`src/rtl/stump_mem_arbiter_if.sv`:
```
// stump_mem_arbiter_if: requester handshakes for both ports plus the shared memory bus
interface stump_mem_arbiter_if;
    logic        req0, req1;
    logic        wen0, wen1;
    logic [15:0] addr0, addr1;
    logic [15:0] wdata0, wdata1;
    logic        gnt0, gnt1;
    logic        ack0, ack1;
    logic [15:0] rdata;
    logic [15:0] address;
    logic [15:0] data_out;
    logic        mem_wen, mem_ren;
    logic [15:0] data_in;
    modport master (
        output req0, req1, wen0, wen1, addr0, addr1, wdata0, wdata1, data_in,
        input  gnt0, gnt1, ack0, ack1, rdata, address, data_out, mem_wen, mem_ren
    );
    modport slave (
        input  req0, req1, wen0, wen1, addr0, addr1, wdata0, wdata1, data_in,
        output gnt0, gnt1, ack0, ack1, rdata, address, data_out, mem_wen, mem_ren
    );
endinterface

```
`src/rtl/stump_mem_arbiter.sv`:
```
// stump_mem_arbiter: processor-priority two-port memory arbiter with bounded port-1 starvation
module stump_mem_arbiter #(
    parameter int unsigned MAX_HOLD = 4
) (
    input logic                clk,
    input logic                rst,
    stump_mem_arbiter_if.slave bus
);
    logic [3:0]  hold_q, hold_d;
    logic        pend_valid_q, pend_valid_d;
    logic        pend_port_q, pend_port_d;
    logic        pend_read_q, pend_read_d;
    logic [15:0] rdata_q, rdata_d;
    logic        sel1, any, wen, read_ack;
    always_comb begin
        sel1         = bus.req1 && (!bus.req0 || hold_q == 4'(MAX_HOLD));
        bus.gnt1     = !rst && sel1;
        bus.gnt0     = !rst && bus.req0 && !sel1;
        any          = bus.gnt0 || bus.gnt1;
        wen          = sel1 ? bus.wen1 : bus.wen0;
        bus.address  = any ? (sel1 ? bus.addr1 : bus.addr0) : '0;
        bus.data_out = any ? (sel1 ? bus.wdata1 : bus.wdata0) : '0;
        bus.mem_wen  = any && wen;
        bus.mem_ren  = any && !wen;
        hold_d       = (bus.gnt0 && bus.req1) ? (hold_q == 4'(MAX_HOLD) ? hold_q : hold_q + 4'd1) : 4'd0;
        pend_valid_d = any;
        pend_port_d  = bus.gnt1;
        pend_read_d  = any && !wen;
        // memory data arrives during the ack cycle; forward it and keep a copy for later write acks
        read_ack     = pend_valid_q && pend_read_q;
        rdata_d      = read_ack ? bus.data_in : rdata_q;
        bus.rdata    = rst ? '0 : rdata_d;
        bus.ack0     = !rst && pend_valid_q && !pend_port_q;
        bus.ack1     = !rst && pend_valid_q && pend_port_q;
    end
    always_ff @(posedge clk) begin
        if (rst) begin
            hold_q       <= '0;
            pend_valid_q <= 1'b0;
            pend_port_q  <= 1'b0;
            pend_read_q  <= 1'b0;
            rdata_q      <= '0;
        end else begin
            hold_q       <= hold_d;
            pend_valid_q <= pend_valid_d;
            pend_port_q  <= pend_port_d;
            pend_read_q  <= pend_read_d;
            rdata_q      <= rdata_d;
        end
    end
endmodule

```
`src/flat_wrapper.sv`:
```
// flat-port wrapper written by rule: the top's interface ports become plain ports
module stump_mem_arbiter_flat 
#(
    parameter int unsigned MAX_HOLD = 4
)
  (clk, rst, bus_req0, bus_req1, bus_wen0, bus_wen1, bus_addr0, bus_addr1, bus_wdata0, bus_wdata1, bus_data_in, bus_gnt0, bus_gnt1, bus_ack0, bus_ack1, bus_rdata, bus_address, bus_data_out, bus_mem_wen, bus_mem_ren);
  stump_mem_arbiter_if bus_i ();
  input logic clk;
  input logic rst;
  input wire logic [$bits(bus_i.req0)-1:0] bus_req0;
  input wire logic [$bits(bus_i.req1)-1:0] bus_req1;
  input wire logic [$bits(bus_i.wen0)-1:0] bus_wen0;
  input wire logic [$bits(bus_i.wen1)-1:0] bus_wen1;
  input wire logic [$bits(bus_i.addr0)-1:0] bus_addr0;
  input wire logic [$bits(bus_i.addr1)-1:0] bus_addr1;
  input wire logic [$bits(bus_i.wdata0)-1:0] bus_wdata0;
  input wire logic [$bits(bus_i.wdata1)-1:0] bus_wdata1;
  input wire logic [$bits(bus_i.data_in)-1:0] bus_data_in;
  output wire logic [$bits(bus_i.gnt0)-1:0] bus_gnt0;
  output wire logic [$bits(bus_i.gnt1)-1:0] bus_gnt1;
  output wire logic [$bits(bus_i.ack0)-1:0] bus_ack0;
  output wire logic [$bits(bus_i.ack1)-1:0] bus_ack1;
  output wire logic [$bits(bus_i.rdata)-1:0] bus_rdata;
  output wire logic [$bits(bus_i.address)-1:0] bus_address;
  output wire logic [$bits(bus_i.data_out)-1:0] bus_data_out;
  output wire logic [$bits(bus_i.mem_wen)-1:0] bus_mem_wen;
  output wire logic [$bits(bus_i.mem_ren)-1:0] bus_mem_ren;
  assign bus_i.req0 = bus_req0;
  assign bus_i.req1 = bus_req1;
  assign bus_i.wen0 = bus_wen0;
  assign bus_i.wen1 = bus_wen1;
  assign bus_i.addr0 = bus_addr0;
  assign bus_i.addr1 = bus_addr1;
  assign bus_i.wdata0 = bus_wdata0;
  assign bus_i.wdata1 = bus_wdata1;
  assign bus_i.data_in = bus_data_in;
  assign bus_gnt0 = bus_i.gnt0;
  assign bus_gnt1 = bus_i.gnt1;
  assign bus_ack0 = bus_i.ack0;
  assign bus_ack1 = bus_i.ack1;
  assign bus_rdata = bus_i.rdata;
  assign bus_address = bus_i.address;
  assign bus_data_out = bus_i.data_out;
  assign bus_mem_wen = bus_i.mem_wen;
  assign bus_mem_ren = bus_i.mem_ren;
  stump_mem_arbiter #(.MAX_HOLD(MAX_HOLD)) u_core (.clk(clk), .rst(rst), .bus(bus_i));
endmodule
```
`config.mk`:
```
export PLATFORM = asap7
export DESIGN_NAME = stump_mem_arbiter_flat
export DESIGN_NICKNAME = d
export VERILOG_FILES = /design/src/rtl/stump_mem_arbiter_if.sv /design/src/rtl/stump_mem_arbiter.sv /design/src/flat_wrapper.sv
export SDC_FILE = /design/constraint.sdc
export NUM_CORES = 1
export LEC_CHECK = 0
export ABC_AREA = 1
export ABC_CLOCK_PERIOD_IN_PS = 505
export BUFFER_PORTS_ARGS = -buffer_cell BUFx2_ASAP7_75t_R
export CAP_MARGIN = 20
export CELL_PAD_IN_SITES_DETAIL_PLACEMENT = 0
export CELL_PAD_IN_SITES_GLOBAL_PLACEMENT = 2
export CORE_MARGIN = 0.5
export CORE_UTILIZATION = 28
export CORNER = WC
export CTS_BUF_LIST = BUFx8_ASAP7_75t_R BUFx16f_ASAP7_75t_R
export DETAILED_ROUTE_END_ITERATION = 10
export GPL_TIMING_DRIVEN = 1
export PLACE_DENSITY = 0.95
export SYNTH_ARGS = -nofsm -noshare
export SYNTH_HDL_FRONTEND = slang
export SYNTH_SLANG_ARGS = --single-unit
```
`constraint.sdc`:
```
# times in ps, capacitances in fF
create_clock -name clk -period 505 [get_ports clk]
set_input_delay 101 -clock clk [delete_from_list [all_inputs] [get_ports clk]]
set_output_delay 101 -clock clk [all_outputs]
set_load 1 [all_outputs]
```
==> results.cfg <==
[cts]
path_clk_slew_ps = 24
cts_tree = done
cts_buffer_depth = 2
cts-root-buf = BUFx8
htreeDepth = 1
clk_latency_ps = 64
clkSinkCount = 23
cts_buffers = 3

[worst_setup_path]
r2r_start = u_core.hold_q[3]$_SDFFE_PP0N_
crit_type = flip-flop to primary output
crit_path_start_kind = flip-flop
r2r_end = u_core.hold_q[0]$_SDFFE_PP0N_
arrival_ps = 387
rr_worst_depth = 5
crit_start = u_core.hold_q[2]$_SDFFE_PP0N_
endpoint_kind = primary output
worstPathMaxFanout = 7
required_ps = 404
rrSetupSlack_ps = 186

[pwr]
vdd_ir_drop_max_v = 0.001318
combinationalPowerShare_pct = 37.8
p_sw_share_pct = 30.86
internal_power_uw = 82.14
p_leak_uw = 0.4823
p_switching_uw = 36.87
power_frac_seq_pct = 38.0
clock_power_share_pct = 24.2
powerDensity_mw_per_mm2 = 2875

[die]
die_area_sq_um = 128.2
start_util_pct = 28.34
die_w_um = 11.32
die_h_um = 11.32
placementRows = 38
coreArea_sq_um = 105.3
boundaryPins = 140

[synthesis]
ys_warn_count = 1
synth.most_common_cell = AOI21x1
syn_nets = 318
ys.flop_type = DFFHQNx1
synth_cells = 232
ys_ff_latch = 23
synth.top_cells.by_area = DFFHQNx1, NAND3x1, AOI21x1, OAI21x1, OA211x2
ys_types = 20
synth.largest_area_cell = DFFHQNx1
synth_common_cells = AOI21x1, NAND3x1, OAI21x1, BUFx2, DFFHQNx1
synth_xor_area_share_pct = 1.075
avgSynthCellArea_sq_um = 0.1286
syn_area_sq_um = 29.83
synth_comb_area_leader = compound AO/OA/AOI/OAI gates
async_flop_share_pct = 0
yosys.area_share.adder_pct = 0
synthSimpleGateAreaFrac_pct = 29.47
yosysSeqAreaShare_pct = 22.48
synth_top_area_share_pct = 22.48
synth-compound-area-share_pct = 34.31

[cells_and_area]
drive_above_1_share_pct = 52.42
area_delta_synth_final_pct = 39.34
layout.nets = 438
diodes = 0
stdcell_area_sq_um = 41.57
num-fill-cells = 519

[job]
maxCapViolCount = 0

[timing]
clock_skew_ps = 2.606
period_share_pct = 96.56
worstMarginPinSlew_ps = 143.5
rsz0062_at_grt = false
fmax_ghz = 2.051
setup_viol = 0
fin_tns_setup_ps = 0
period_needed_ps = 487.6
timing.hold.ws_ps = 67.73
setup_ws_ps = 17.35
slew_headroom_pct = 55.17
maxSlewViolCount = 0
hold_viol_final = 0

[placed_design]
dpl_cell_area_sq_um = 40.15
io_buffers = 139
post-dp-hpwl_um = 576.1
dp_slack_ps = 62.08
gp_congestion = 0.5644

[routing]
wl_m2_um = 265
routedWlPerCell_um = 1.670
vias_per_cell = 5.918
antenna_left = 0
drt_iter0_markers = 15
dr_wl_m3_um = 281
drt-total-wl_um = 713
first_pass_iters = 3
wl_m4_um = 151
route.detailed.drc = 0
via_count = 2527

[global_routing]
grt_start_max_net_pins = 38
track_usage_pct = 6.502
grt_pass1_wl_um = 1092
grt_overflow_total = 0
grt_pass1_vias = 2419

[outcome]
outcome = complete, no violations

[hold_path]
min_path_type = primary input to flip-flop
hold_end = u_core.pend_port_q$_SDFF_PP0_
hold_depth = 2
min_from = rst
## worst max-delay path by stage
stage                            to  cells after the start
floorplan            bus_address[0]                      5
global placement        bus_mem_ren                      7
detailed placement      bus_mem_ren                      7
CTS                     bus_mem_ren                      6
global route        bus_address[10]                      7
finish              bus_data_out[5]                      8
## kinds of logic (layout without fill, tap and decap cells)
group | count (synthesis) | count (layout)
AOI/OAI and AO/OA | 88 | 88
and+or+nand+nor | 70 | 70
buffers and inverters | 49 | 168
DFF | 23 | 23
xor gates and xnor gates | 2 | 2
## cell type report
cell class / count / area, sq um / area share, %
multi-input combinational: 160 / 19.49 / 46.90
timing repair buffer: 153 / 12.03 / 28.94
tap: 76 / 2.216 / 5.331
sequential: 23 / 6.707 / 16.13
clock buffer: 3 / 0.5249 / 1.263
inverter: 11 / 0.5540 / 1.333
clock inverter: 1 / 0.04374 / 0.1052
## timing repair
action / CTS / global route
hold buffers: 0 / 0
setup endpoints to repair: 29 / 27
cloned: 0 / 3
pin swaps: 0 / 2
setup buffers: 0 / 1
resized for setup: 3 / 11
## layout by cell type, fill, tap and decap left out, drive strengths merged, types with 2 or more instances in the layout
| cell | Yosys | routed |
|---|---|---|
| XOR2 | 2 | 2 |
| BUF | 38 | 156 |
| NAND3 | 35 | 35 |
| INV | 11 | 12 |
| OA211 | 16 | 16 |
| AND3 | 2 | 2 |
| DFFHQN | 23 | 23 |
| AOI21 | 36 | 36 |
| OAI21 | 35 | 35 |
| NAND2 | 21 | 21 |
| NOR2 | 8 | 8 |
| AND2 | 2 | 2 |
## state kept, by name, summed over array words and instances, names as in the netlist
register             flops
u_core.pend_port_q       1
u_core.pend_read_q       1
u_core.pend_valid_q      1
u_core.hold_q            4
u_core.rdata_q          16
## per-stage QoR
stage | utilization [%] | cells | total power, uW
finish | 39.49 | 427 | 119.5
floorplan | - | 232 | 73.91
global placement | 38.14 | 419 | 90.45
global route | 39.49 | 427 | 123.5
detailed placement | 38.14 | 419 | 90.68
CTS | 38.75 | 423 | 118.8
## critical path, stage by stage, from the launching register on
cell and delay, ps:
DFFHQNx1 98, INVx2 23, NAND2x1 22, OAI21x1 20
BUFx6f 34, BUFx4f 42, NAND3x1 28, AOI21x1 19
BUFx2 33
## layer usage
| metal | part of all wire [%] | up-vias | global-route usage (%) |
|---|---|---|---|
| M7 | 0 | - | 0 |
| M4 | 21 | 31 | 5.661 |
| M2 | 37 | 1261 | 15.56 |
| M5 | 2.1 | 0 | 0.9970 |
| M1 | - | 1026 | - |
| M6 | 0 | 0 | 0 |
| M3 | 39 | 209 | 10.19 |
## power groups by stage
stage / Clock (uW) / Sequential, uW / Combinational [uW]
2_1_floorplan: 0 / 46.8 / 27.1
3_3_place_gp: 0 / 46.8 / 43.6
3_5_place_dp: 0 / 46.8 / 43.8
4_1_cts: 29.3 / 45.4 / 44.1
5_1_grt: 30.4 / 45.4 / 47.6
6_report: 28.9 / 45.4 / 45.2
(Power assumes the default switching activity.)
